===== src/rtl/isa_pkg.sv =====
`default_nettype none
// ============================================================================
// isa_pkg : opcode values and field positions of the 16-bit instruction word
// Rev 1.0
// ============================================================================
package isa_pkg;

  localparam int INSTR_W = 16;

  typedef logic [INSTR_W-1:0] instr_t;
  typedef logic [3:0]         opcode_t;

  localparam opcode_t NOP_OP     = 4'h0;
  localparam opcode_t ADD_OP     = 4'h1;
  localparam opcode_t SUB_OP     = 4'h2;
  localparam opcode_t MUL_OP     = 4'h3;
  localparam opcode_t LD_OP      = 4'h4;
  localparam opcode_t ST_OP      = 4'h5;
  localparam opcode_t CMP_OP     = 4'h6;
  localparam opcode_t MOV_OP     = 4'h7;
  localparam opcode_t OR_OP      = 4'h8;
  localparam opcode_t AND_OP     = 4'h9;
  localparam opcode_t NOT_OP     = 4'hA;
  localparam opcode_t LSL_OP     = 4'hB;
  localparam opcode_t UBRANCH_OP = 4'hC;
  localparam opcode_t LSR_OP     = 4'hD;
  localparam opcode_t BEQ_OP     = 4'hE;
  localparam opcode_t BGT_OP     = 4'hF;

  localparam int OPC_MSB    = 15;
  localparam int OPC_LSB    = 12;
  localparam int RD_MSB     = 11;
  localparam int RD_LSB     = 8;
  localparam int RS1_MSB    = 7;
  localparam int RS1_LSB    = 4;
  localparam int RS2_MSB    = 3;
  localparam int RS2_LSB    = 0;
  localparam int OFFSET_MSB = 11;
  localparam int OFFSET_LSB = 0;

  // One bit per opcode value; set bits carry a 12-bit offset instead of registers.
  localparam logic [15:0] BRANCH_OP_MASK = (16'h0001 << UBRANCH_OP)
                                         | (16'h0001 << BEQ_OP)
                                         | (16'h0001 << BGT_OP);

  function automatic logic is_branch_op(input opcode_t opc);
    return BRANCH_OP_MASK[opc];
  endfunction

endpackage
`default_nettype wire


===== src/rtl/instr_fifo.sv =====
`default_nettype none
// ============================================================================
// instr_fifo : DEPTH x WIDTH synchronous FIFO with flush, full, empty, count
// Rev 1.0
// ============================================================================
module instr_fifo #(
  parameter int DEPTH = 4,
  parameter int WIDTH = 16
) (
  input  logic                     clk,
  input  logic                     reset,
  input  logic                     flush,
  input  logic                     push,
  input  logic                     pop,
  input  logic [WIDTH-1:0]         wr_data,
  output logic [WIDTH-1:0]         rd_data,
  output logic                     full,
  output logic                     empty,
  output logic [$clog2(DEPTH):0]   count
);

  localparam int PTR_W = $clog2(DEPTH);
  localparam logic [PTR_W-1:0] c_ptr_one = {{(PTR_W-1){1'b0}}, 1'b1};
  localparam logic [PTR_W:0]   c_cnt_one = {{PTR_W{1'b0}}, 1'b1};
  localparam logic [PTR_W:0]   c_depth   = DEPTH[PTR_W:0];

  logic [WIDTH-1:0] r_mem [DEPTH];
  logic [PTR_W-1:0] r_wr_ptr;
  logic [PTR_W-1:0] r_rd_ptr;
  logic [PTR_W:0]   r_count;
  logic             w_push;
  logic             w_pop;

  assign full    = (r_count == c_depth);
  assign empty   = (r_count == '0);
  assign count   = r_count;
  assign rd_data = r_mem[r_rd_ptr];

  // A full FIFO refuses a push even when a pop happens in the same cycle.
  assign w_push = push && !full;
  assign w_pop  = pop && !empty;

  always_ff @(posedge clk or posedge reset) begin
    if (reset) begin
      r_wr_ptr <= '0;
      r_rd_ptr <= '0;
      r_count  <= '0;
    end else if (flush) begin
      r_wr_ptr <= '0;
      r_rd_ptr <= '0;
      r_count  <= '0;
    end else begin
      if (w_push) r_wr_ptr <= r_wr_ptr + c_ptr_one;
      if (w_pop)  r_rd_ptr <= r_rd_ptr + c_ptr_one;
      case ({w_push, w_pop})
        2'b10:   r_count <= r_count + c_cnt_one;
        2'b01:   r_count <= r_count - c_cnt_one;
        default: r_count <= r_count;
      endcase
    end
  end

  always_ff @(posedge clk) begin
    if (w_push && !flush) r_mem[r_wr_ptr] <= wr_data;
  end

endmodule
`default_nettype wire


===== src/rtl/instr_encoder.sv =====
`default_nettype none
// ============================================================================
// instr_encoder : one-hot op + operands -> 16-bit words streamed to imem
// Rev 1.0
// ============================================================================
module instr_encoder
  import isa_pkg::*;
#(
  parameter int DEPTH  = 4,
  parameter int ADDR_W = 8
) (
  input  logic                    clk,
  input  logic                    reset,
  input  logic                    flush,
  input  logic                    addr_load,
  input  logic [ADDR_W-1:0]       addr_in,
  input  logic                    in_valid,
  output logic                    in_ready,
  input  logic [15:0]             op_onehot,
  input  logic [3:0]              rd,
  input  logic [3:0]              rs1,
  input  logic [3:0]              rs2,
  input  logic [11:0]             offset,
  output logic                    out_valid,
  input  logic                    out_ready,
  output logic [15:0]             out_instr,
  output logic [ADDR_W-1:0]       out_addr,
  output logic                    err_pulse,
  output logic [7:0]              err_count,
  output logic [$clog2(DEPTH):0]  occupancy
);

  localparam logic [ADDR_W-1:0] c_addr_one = {{(ADDR_W-1){1'b0}}, 1'b1};

  opcode_t          w_opc;
  instr_t           w_word;
  instr_t           w_head;
  logic             w_legal;
  logic             w_accept;
  logic             w_push;
  logic             w_pop;
  logic             w_full;
  logic             w_empty;
  logic             r_err_pulse;
  logic [7:0]       r_err_count;
  logic [ADDR_W-1:0] r_addr;

  assign w_legal = (op_onehot != '0) && ((op_onehot & (op_onehot - 16'd1)) == '0);

  always_comb begin
    w_opc = NOP_OP;
    for (int k = 0; k < 16; k++) begin
      if (op_onehot[k]) w_opc = opcode_t'(k);
    end
  end

  always_comb begin
    w_word = '0;
    if (w_opc == NOP_OP) begin
      w_word = '0;
    end else if (is_branch_op(w_opc)) begin
      w_word[OPC_MSB:OPC_LSB]       = w_opc;
      w_word[OFFSET_MSB:OFFSET_LSB] = offset;
    end else begin
      w_word[OPC_MSB:OPC_LSB] = w_opc;
      w_word[RD_MSB:RD_LSB]   = rd;
      w_word[RS1_MSB:RS1_LSB] = rs1;
      w_word[RS2_MSB:RS2_LSB] = rs2;
    end
  end

  assign in_ready = !w_full && !flush;
  assign w_accept = in_valid && in_ready;
  assign w_push   = w_accept && w_legal;
  assign w_pop    = out_valid && out_ready && !flush;

  instr_fifo #(
    .DEPTH (DEPTH),
    .WIDTH (INSTR_W)
  ) u_fifo (
    .clk     (clk),
    .reset   (reset),
    .flush   (flush),
    .push    (w_push),
    .pop     (w_pop),
    .wr_data (w_word),
    .rd_data (w_head),
    .full    (w_full),
    .empty   (w_empty),
    .count   (occupancy)
  );

  // Head is masked while empty so stale storage never shows on the port.
  assign out_valid = !w_empty;
  assign out_instr = w_empty ? '0 : w_head;
  assign out_addr  = r_addr;

  always_ff @(posedge clk or posedge reset) begin
    if (reset) begin
      r_addr <= '0;
    end else if (addr_load) begin
      r_addr <= addr_in;
    end else if (w_pop) begin
      r_addr <= r_addr + c_addr_one;
    end
  end

  always_ff @(posedge clk or posedge reset) begin
    if (reset) begin
      r_err_pulse <= 1'b0;
      r_err_count <= '0;
    end else begin
      r_err_pulse <= w_accept && !w_legal;
      if (w_accept && !w_legal && (r_err_count != 8'hFF)) begin
        r_err_count <= r_err_count + 8'd1;
      end
    end
  end

  assign err_pulse = r_err_pulse;
  assign err_count = r_err_count;

endmodule
`default_nettype wire


===== config.mk =====
export PLATFORM = ihp-sg13g2
export DESIGN_NAME = instr_encoder
export DESIGN_NICKNAME = d
export VERILOG_FILES = /design/src/rtl/isa_pkg.sv /design/src/rtl/instr_fifo.sv /design/src/rtl/instr_encoder.sv
export SDC_FILE = /design/constraint.sdc
export NUM_CORES = 1
export LEC_CHECK = 0
export BUFFER_PORTS_ARGS = -buffer_cell sg13g2_buf_2
export CAP_MARGIN = 20
export CORE_UTILIZATION = 45
export DETAILED_ROUTE_END_ITERATION = 10
export PLACE_DENSITY = 0.75
export SLEW_MARGIN = 40
export SYNTH_ARGS = -nofsm -noshare
export SYNTH_HDL_FRONTEND = slang
export SYNTH_HIERARCHICAL = 1
export SYNTH_SLANG_ARGS = --single-unit

===== constraint.sdc =====
create_clock -name clk -period 2.2 [get_ports clk]
set_input_delay 0.11 -clock clk [delete_from_list [all_inputs] [get_ports clk]]
set_output_delay 0.11 -clock clk [all_outputs]
set_load 0.02 [all_outputs]

==> metrics.log, run 1 <==
[metrics] run status: finished with violations
[metrics] failing checks: max-fanout violations
[metrics] data arrival time of the critical path: 2130 ps
[metrics] GRT Resource Usage Total: 7.245%
[metrics] power per unit of standard cell area: 340.4 nW/um^2
[metrics] number of remaining DRC errors: 0
[metrics] Max stage delay on crit path: 380 ps
[metrics] CP max stage cell: dlygate4sd3_1
[metrics] depth of the most critical reg-to-reg path: 8
[metrics] crit path kind: flip-flop to flip-flop
[metrics] half-perimeter wire length after placement: 12470 um
[metrics] Post-Synthesis Cells: 396
[metrics] placement-stage cell area: 9787 um^2
[metrics] latest clock arrival within the worst-skew pair: 330 ps
[metrics] source of the critical timing path: u_fifo/count[2]
[metrics] final hold viol count: 0
[metrics] die area: 29730 um^2
[metrics] sequential share of the synthesized area: 50.73%
[metrics] Max-cap violations: 0
[metrics] port bufs: 91
[metrics] die boundary width: 172.4 um
[metrics] Max VDD drop: 0.002830 V
[metrics] largest net degree at the start of global routing: 17
[metrics] vias in the first global route: 3731
[metrics] hold_ws: 60.30 ps
[metrics] number of buffers inserted during clock tree synthesis: 17
[metrics] final setup violating endpoints: 0
[metrics] Fin Clk Skew: 2.972 ps
[metrics] Slew headroom: 84.78%
[metrics] class of the tightest hold or removal check: input pin to asynchronous set/reset pin
[metrics] GRT busiest layer: Metal2
[metrics] FF-to-FF End: out_addr[7]
[metrics] total buffers and inverters traversed by the critical path: 1
[metrics] num rows: 35
[metrics] slew at the pin closest to its max-slew limit: 381.6 ps
[metrics] starting density of the core: 46.96%
[metrics] final weighted congestion in routability-driven placement: 0.5051
[metrics] kind of cell adding the most delay to the critical path: simple AND/OR/NAND/NOR gates
[metrics] Post-CTS Setup Inserts: 0
[metrics] core area: 18100 um^2
[metrics] Area Growth Syn to Fin: 22.20%
[metrics] number of register bits inferred by synthesis: 88
[metrics] vias: 3400
[metrics] num tapcells: 0
[metrics] average size of a mapped cell: 21.46 um^2
[metrics] first drt pass iteration count: 4
[metrics] share of final-layout standard cells stronger than drive strength 1: 22.11%
[metrics] setup repair after global routing missed its margin: no
[metrics] first-pass GRT wire length: 24420 um
[metrics] pins over their fanout limit: 1
[metrics] final instance area: 10390 um^2
[metrics] Net count, final: 645
[metrics] initial detailed-routing violation count: 160
[metrics] Detail Route Antenna Nets: 0
[metrics] most used flip-flop cell after synthesis: dfrbpq_1
[metrics] Setup crit end: out_addr[7]
[metrics] FMAX: 523.8 MHz
[metrics] number of H-tree levels: 4
[metrics] startpoint types: flip-flop
[metrics] TritonCTS clock tree: done
[metrics] clk slew on worst S/H paths: 40 ps
[metrics] total global routing overflow: 0
[metrics] unique cell type count in the Yosys netlist: 41
[metrics] Metal2 GRT Util: 18.73%
[metrics] number of antenna violations at the first check in global routing: 0
[metrics] cell chosen for the clock root: buf_4
[metrics] most frequent CP cell: nor3_1
[metrics] LEAKAGE: 537.7 nW
[metrics] ANT cells: 0
[metrics] startpoint of the lowest-slack register-to-register path: u_fifo/count[2]
[metrics] post-route minimum period: 1909 ps
[metrics] via-per-instance ratio: 5.695
[metrics] worst-path fanout max: 7
[metrics] GR Metal3 Demand/Resource: 11.06%
[metrics] Metal4 Resource Use GR: 0%
[metrics] I/O pin count: 92
[metrics] Avg WL per Cell: 26.36 um
[metrics] most frequent cells in the layout: 94 x buf_2, 88 x dfrbpq_1, 73 x mux2_1, 64 x tiehi, 25 x buf_1
[metrics] kind of end point of the critical path: flip-flop
[metrics] pins over their slew limit: 0
[metrics] CP Depth: 8
[metrics] post-route fraction of the period consumed by the critical path: 86.78%
[metrics] Crit path required time: 2420 ps
[metrics] sum of negative setup slack: 0 ps
[metrics] setup slack of the most critical reg-to-reg path: 290 ps
[metrics] CP Cell Sequence: nor3_1, nor3_1, and4_1, and3_2, nand3_1, xor2_1, o21ai_1, dlygate4sd3_1
[metrics] Die Ht: 172.4 um
[metrics] summed instance area of the synthesized netlist: 8499 um^2
[metrics] sink count of the clock tree: 88
[metrics] Clock Tree Buf Depth: 2
[metrics] total number of yosys warnings: 4
[metrics] most frequent standard cell in the layout excluding fill and tap cells: buf_2
[metrics] Routed WL: 15740 um
## cells by family after synthesis
group / count (synthesis) / share of synthesized area [%]
xor+xnor: 17 / 2.904
simple gates: 124 / 14.01
compound gates: 35 / 4.098
flops: 88 / 50.73
buf+inv: 36 / 4.014
mux: 95 / 24.17
other cells: 1 / 0.08540
## flip-flops by register name, indices dropped and copies added (netlist names)
name and flops:
err_count 8, err_pulse 1, out_addr 8, u_fifo/count 3, u_fifo/r_mem 64, u_fifo/r_rd_ptr 2
u_fifo/r_wr_ptr 2
## through the flow
| stage | instances | power (mW) | utilization [%] | setup slack, ps |
|---|---|---|---|---|
| after global placement | 562 | 2.575 | 54.08 | 86.74 |
| after global routing | 597 | 3.647 | 57.38 | 169.1 |
| after CTS | 597 | 3.558 | 57.38 | 304.2 |
| final | 597 | 3.535 | 57.38 | 290.8 |
| after floorplan | 459 | 2.454 | - | 49.09 |
| after detailed placement | 562 | 2.582 | 54.08 | -42.04 |
## Yosys cell counts (7+ instances only)
| cell type | number | area [um^2] |
|---|---|---|
| and2_1 | 16 | 145.2 |
| buf_1 | 7 | 50.80 |
| dfrbpq_1 | 88 | 4311 |
| inv_1 | 16 | 87.09 |
| mux2_1 | 73 | 1325 |
| mux4_1 | 16 | 609.6 |
| nand2_1 | 20 | 145.2 |
| nand3_1 | 11 | 99.79 |
| nand4_1 | 7 | 76.20 |
| nor2_1 | 19 | 137.9 |
| nor2b_1 | 19 | 172.4 |
| nor3_1 | 7 | 63.50 |
| o21ai_1 | 22 | 199.6 |
| xnor2_1 | 11 | 159.7 |
## power breakdown
group          switching (mW)  internal (mW)
combinational           0.148          0.125
sequential             0.0460           2.25
clock                   0.405          0.559
total                   0.599           2.93
## per-layer routing
layer | vias up | routed length [um]
Metal4 | 0 | 168
Metal2 | 1535 | 9238
Metal1 | 1830 | -
Metal3 | 35 | 6329
Metal5 | - | 0
## layout make-up
cell class / count / area (um^2)
inverters: 17 / 94.35
clock buffers: 17 / 391.9
multi-input cells: 271 / 3839
fillers: 971 / 7713
clock inverters: 8 / 43.55
tie cells: 64 / 464.5
flip-flops and latches: 88 / 4311
repair buffers: 132 / 1241
## worst min path at each step
| stage | startpoint | to | cells after the start |
|---|---|---|---|
| final | reset | err_count[4] | 2 |
| after detailed placement | addr_load | out_addr[7] | 2 |
| after global routing | reset | err_count[4] | 2 |
| after floorplan | addr_load | out_addr[2] | 2 |
| after CTS | reset | err_count[5] | 2 |
| after global placement | addr_load | out_addr[7] | 2 |
## repair_timing
item / CTS / global route
resized for setup: 0 / 0
hold buffers: 10 / 0
hold endpoints to repair: 9 / 0
Power figures use the tool's default switching activity.
==> run 2: changes to the inputs <==
CELL_PAD_IN_SITES_DETAIL_PLACEMENT = 1   (was unset)
CELL_PAD_IN_SITES_GLOBAL_PLACEMENT = 2   (was unset)
CORE_UTILIZATION = 36   (was 45)
GPL_TIMING_DRIVEN = 0   (was unset)
PLACE_DENSITY = 0.83   (was 0.75)
==> run 2 against run 1 <==
- the flow still finishes with violations (max-fanout violations)
- fmax is 7.0% lower
- via count is 4.3% higher
- die area is 20% higher
- clock power is 67% higher
- sequential power hardly changed
- critical path type is now input pin to flip-flop
- largest cell class unchanged
==> metrics.log, run 2 (synthesis gave the netlist of run 1 again) <==
[metrics] Net count, final: 667
[metrics] total global routing overflow: 0
[metrics] Routed WL: 18380 um
[metrics] first-pass GRT wire length: 27530 um
[metrics] initial detailed-routing violation count: 146
[metrics] most frequent cells in the layout: 104 x buf_2, 88 x dfrbpq_1, 73 x mux2_1, 64 x tiehi, 34 x buf_1
[metrics] Detail Route Antenna Nets: 0
[metrics] GRT Resource Usage Total: 6.882%
[metrics] starting density of the core: 36.71%
[metrics] total buffers and inverters traversed by the critical path: 8
[metrics] ANT cells: 0
[metrics] half-perimeter wire length after placement: 14030 um
[metrics] number of remaining DRC errors: 0
[metrics] number of buffers inserted during clock tree synthesis: 17
[metrics] run status: finished with violations
[metrics] class of the tightest hold or removal check: input pin to flip-flop
[metrics] data arrival time of the critical path: 2230 ps
[metrics] post-route minimum period: 2052 ps
[metrics] Slew headroom: 83.30%
[metrics] final hold viol count: 0
[metrics] Area Growth Syn to Fin: 29.35%
[metrics] latest clock arrival within the worst-skew pair: 300 ps
[metrics] final setup violating endpoints: 0
[metrics] share of the core filled with cells: 47.48%
[metrics] placement-stage cell area: 9919 um^2
[metrics] setup slack of the most critical reg-to-reg path: 190 ps
[metrics] slew at the pin closest to its max-slew limit: 418.8 ps
[metrics] Avg WL per Cell: 29.69 um
[metrics] die boundary width: 188.6 um
[metrics] placed cell count: 569
[metrics] vias: 3545
[metrics] number of H-tree levels: 4
[metrics] Fin Clk Skew: 3.464 ps
[metrics] Crit path required time: 2380 ps
[metrics] first drt pass iteration count: 4
[metrics] length of routed Metal3 wiring: 7530 um
[metrics] pins over their fanout limit: 1
[metrics] I/O pin count: 92
[metrics] post-route fraction of the period consumed by the critical path: 93.28%
[metrics] core area: 23150 um^2
[metrics] cell chosen for the clock root: buf_8
[metrics] kind of cell adding the most delay to the critical path: buffers and inverters
[metrics] Max-cap violations: 0
[metrics] final instance area: 10990 um^2
[metrics] Max stage delay on crit path: 200 ps
[metrics] wire length the detailed router placed on Metal2: 10620 um
[metrics] Die Ht: 188.6 um
[metrics] num tapcells: 0
[metrics] pins over their slew limit: 0
[metrics] TritonCTS clock tree: done
[metrics] worst-path fanout max: 8
[metrics] crit path kind: input pin to flip-flop
[metrics] LEAKAGE: 775.8 nW
[metrics] number of antenna violations at the first check in global routing: 0
[metrics] register with the most flip-flops: u_fifo/r_mem
[metrics] sink count of the clock tree: 88
[metrics] failing checks: max-fanout violations
[metrics] largest net degree at the start of global routing: 17
[metrics] CP Cell Sequence: buf_2, nor4_2, buf_2, buf_1, nand4_1, a22oi_1, and4_1, nand4_1, buf_4, buf_2, nor2_2, o21ai_1, buf_4, nor4_2, buf_8, buf_2, mux2_1
[metrics] kind of end point of the critical path: flip-flop
[metrics] non-filler instance count after layout: 619
[metrics] wire length on Metal4: 229 um
[metrics] CP max stage cell: nor4_2
[metrics] die area: 35590 um^2
[metrics] FMAX: 487.3 MHz
[metrics] Clock Tree Buf Depth: 2
[metrics] num rows: 40
[metrics] port bufs: 91
[metrics] most frequent standard cell in the layout excluding fill and tap cells: buf_2
[metrics] power per unit of standard cell area: 381.0 nW/um^2
[metrics] most frequent CP cell: buf_2
[metrics] vias in the first global route: 3844
[metrics] share of final-layout standard cells stronger than drive strength 1: 23.75%
[metrics] Max VDD drop: 0.01188 V
[metrics] startpoint types: input pin
[metrics] max FFs per register: 64
[metrics] via-per-instance ratio: 5.727
[metrics] final weighted congestion in routability-driven placement: 0.5239
[metrics] setup repair after global routing missed its margin: no
[metrics] clk slew on worst S/H paths: 30 ps
-- run 2: cell types whose count changed in the layout (fill, tap and decap cells not counted) --
cell	before	now
buf_16	0	17
nor2_1	19	18
buf_1	25	34
buf_8	16	3
buf_2	94	104
dlygate4sd3_1	10	9
nor2_2	0	1
-- run 2: final cells by class --
type	count	area [um^2]
Buffer	17	228.6
Clock buffer	17	749.3
Clock inverter	8	43.55
Fill cell	1498	12160
Inverter	17	94.35
Multi-Input combinational cell	271	3843
Sequential cell	88	4311
Tie cell	64	464.5
Timing Repair Buffer	137	1259
-- run 2: metrics by stage --
step | power [mW] | setup TNS (ps) | hold slack (ps) | worst slack [ps]
6_report | 4.189 | 0 | 30.93 | 147.9
5_1_grt | 4.301 | 0 | 24.38 | 4.445
4_1_cts | 4.213 | 0 | 8.963 | 7.733
3_5_place_dp | 2.592 | -35410 | 277.1 | -948.0
3_3_place_gp | 2.579 | -21560 | 279.0 | -530.7
2_1_floorplan | 2.454 | 0 | 205.6 | 49.09
-- run 2: worst paths after layout --
check	start	to	cells past startpoint
setup / recovery	op_onehot[0]	u_fifo/r_mem[2][13]	17
setup reg to reg	u_fifo/count[1]	out_addr[7]	11
hold / removal	addr_load	out_addr[7]	3
max in group asynchronous	reset	err_count[0]	4
hold reg to reg	err_count[2]	err_count[2]	1
min in group asynchronous	reset	out_addr[7]	2
-- run 2: layer usage --
layer	GRT usage (%)	up-vias	share of wire, %
Metal5	0	-	0
Metal4	0	0	1.2
Metal3	10.31	41	41
Metal2	18.11	1626	58
Metal1	-	1878	-
-- run 2: worst min-delay path, cell delays in order --
cell,delay (ps)
buf_2,90
nand2_1,50
o21ai_1,40
-- run 2: what timing repair did --
item,CTS,global route
endpoints found under the setup margin,50,48
hold buffers,8,1
pin swaps,4,5
setup buffers,9,9
endpoints found under the hold margin,8,1
gates resized for setup,5,5
-- run 2: where the power goes --
part           switching [mW]  total, mW  internal [mW]
Sequential             0.0481       2.30           2.25
Clock                   0.507       1.61           1.10
Combinational           0.153      0.280          0.127
Total                   0.709       4.19           3.48
==> run 3: changes to the inputs <==
PLACE_DENSITY = 0.8   (was 0.83)
==> run 3 against run 2 <==
- the run still ends with max-fanout violations unresolved
- design area hardly changed
- wire length is 2.0% lower
- clock-buffer cell count stayed put
- total power hardly changed
- global-route usage hardly changed
- via count is 1.7% lower
- flip-flop and latch count stayed put
- critical path depth is 2 lower
- critical path type unchanged
- critical endpoint is now u_fifo/r_mem[0][10]
- highest routed layer unchanged
==> metrics.log, run 3 (synthesis gave the netlist of run 1 again) <==
[metrics] post-route minimum period: 2063 ps
[metrics] placement-stage cell area: 9919 um^2
[metrics] final setup violating endpoints: 0
[metrics] pins over their slew limit: 0
[metrics] most frequent standard cell in the layout excluding fill and tap cells: buf_2
[metrics] vias in the first global route: 3916
[metrics] final instance area: 10980 um^2
[metrics] register area: 4311 um^2
[metrics] Crit path required time: 2370 ps
[metrics] TritonCTS clock tree: done
[metrics] post-route fraction of the period consumed by the critical path: 93.78%
[metrics] first drt pass iteration count: 4
[metrics] die boundary width: 188.6 um
[metrics] placed cell count: 569
[metrics] number of antenna violations at the first check in global routing: 0
[metrics] num rows: 40
[metrics] max FFs per register: 64
[metrics] GRT Resource Usage Total: 6.849%
[metrics] run status: finished with violations
[metrics] data arrival time of the critical path: 2240 ps
[metrics] most frequent cells in the layout: 102 x buf_2, 88 x dfrbpq_1, 73 x mux2_1, 64 x tiehi, 31 x buf_1
[metrics] filler cell count in the final layout: 1510
[metrics] vias: 3483
[metrics] Clock Tree Buf Depth: 2
[metrics] first-pass GRT wire length: 27490 um
[metrics] wire length the detailed router placed on Metal2: 10660 um
[metrics] num tapcells: 0
[metrics] Detail Route Antenna Nets: 0
[metrics] Net count, final: 664
[metrics] failing checks: max-fanout violations
[metrics] half-perimeter wire length after placement: 13850 um
[metrics] number of cells on the worst hold path: 3
[metrics] FMAX: 484.7 MHz
[metrics] Slew headroom: 84.93%
[metrics] number of buffers inserted during clock tree synthesis: 17
[metrics] class of the tightest hold or removal check: input pin to flip-flop
[metrics] Die Ht: 188.6 um
[metrics] final weighted congestion in routability-driven placement: 0.5140
[metrics] Avg WL per Cell: 29.25 um
[metrics] FF-to-FF End: u_fifo/count[1]
[metrics] number of H-tree levels: 4
[metrics] kind of end point of the critical path: flip-flop
[metrics] die area: 35590 um^2
[metrics] hold path endpoint: out_addr[4]
[metrics] core area: 23150 um^2
[metrics] latest clock arrival within the worst-skew pair: 290 ps
[metrics] combined area of the multi-input logic cells: 3843 um^2
[metrics] pins over their fanout limit: 1
[metrics] minimum setup slack in the final design: 136.9 ps
[metrics] number of remaining DRC errors: 0
[metrics] setup slack of the most critical reg-to-reg path: 210 ps
[metrics] non-filler instance count after layout: 616
[metrics] power per unit of standard cell area: 381.2 nW/um^2
[metrics] cell chosen for the clock root: buf_8
[metrics] LEAKAGE: 776.9 nW
[metrics] I/O pin count: 92
[metrics] ANT cells: 0
[metrics] startpoint types: input pin
[metrics] final hold viol count: 0
[metrics] sink count of the clock tree: 88
[metrics] port bufs: 91
[metrics] register with the most flip-flops: u_fifo/r_mem
[metrics] Max-cap violations: 0
[metrics] depth of the most critical reg-to-reg path: 11
[metrics] slew at the pin closest to its max-slew limit: 377.9 ps
[metrics] startpoint of the lowest-slack register-to-register path: u_fifo/count[1]
[metrics] Area Growth Syn to Fin: 29.23%
[metrics] worst-path fanout max: 8
[metrics] initial detailed-routing violation count: 159
[metrics] crit path kind: input pin to flip-flop
[metrics] via-per-instance ratio: 5.654
[metrics] clk slew on worst S/H paths: 30 ps
[metrics] Routed WL: 18020 um
[metrics] hold wc startpoint: addr_load
[metrics] dpl ws: -958.3 ps
[metrics] wire length on Metal4: 34 um
[metrics] Fin Clk Skew: 4.911 ps
[metrics] Max VDD drop: 0.003474 V
[metrics] share of final-layout standard cells stronger than drive strength 1: 23.86%
[metrics] total global routing overflow: 0
[metrics] largest net degree at the start of global routing: 17
[metrics] hold_ws: 30.71 ps
[metrics] length of routed Metal3 wiring: 7318 um
[metrics] starting density of the core: 36.71%
[metrics] sum of negative setup slack: 0 ps
-- run 3: cell count changes in the layout (fill, tap and decap cells not counted) --
cell	change
buf_1	-3
buf_2	-2
buf_4	+2
-- run 3: what timing repair did --
item / 4_1_cts / 5_1_grt
endpoints found under the setup margin: 52 / 45
hold buffers: 9 / 0
resized for setup: 6 / 4
endpoints found under the hold margin: 8 / 0
pin swaps: 4 / 4
setup buffers: 10 / 5
-- run 3: worst max path at each step --
stage / slack (ps) / start / end / depth (start not counted)
floorplan: 50 / op_onehot[3] / u_fifo/r_mem[2][14] / 12
global placement: -550 / op_onehot[2] / u_fifo/r_mem[2][13] / 13
detailed placement: -960 / op_onehot[2] / u_fifo/r_mem[2][11] / 16
CTS: 5 / op_onehot[2] / u_fifo/r_mem[1][10] / 17
global route: -2 / op_onehot[3] / u_fifo/r_mem[2][11] / 18
finish: 140 / op_onehot[10] / u_fifo/r_mem[0][10] / 15
-- run 3: where the power goes --
part           internal (mW)  switching, mW
combinational          0.126          0.154
clock                   1.10          0.506
sequential              2.25         0.0474
-- run 3: cell type report --
cell class / instances / share of cell area, %
buffer: 17 / 2.082
clock buffer: 17 / 6.823
clock inverter: 8 / 0.3965
inverter: 17 / 0.8591
multi-input combinational: 271 / 34.99
sequential: 88 / 39.25
tie: 64 / 4.229
timing repair buffer: 134 / 11.37
-- run 3: metrics by stage --
stage | utilization [%] | power [mW]
4_1_cts | 47.30 | 4.213
3_5_place_dp | 42.84 | 2.591
3_3_place_gp | 42.25 | 2.581
2_1_floorplan | - | 2.454
6_report | 47.44 | 4.187
5_1_grt | 47.44 | 4.305
-- run 3: layer usage --
| metal | vias to the layer above | share of wire (%) | global-route usage [%] |
|---|---|---|---|
| Metal2 | 1600 | 59 | 18.09 |
| Metal3 | 13 | 41 | 10.22 |
| Metal4 | 0 | 0.19 | 0 |
| Metal1 | 1870 | - | - |
| Metal5 | - | 0 | 0 |
-- run 3: worst max-delay path: stages --
cell	delay (ps)
buf_2	90
nor4_2	280
nand4_1	210
o21ai_1	130
and4_1	180
nand4_1	90
buf_4	100
buf_2	110
nor2_2	80
o21ai_1	60
buf_4	100
or4_2	290
buf_4	120
buf_4	120
mux2_1	150
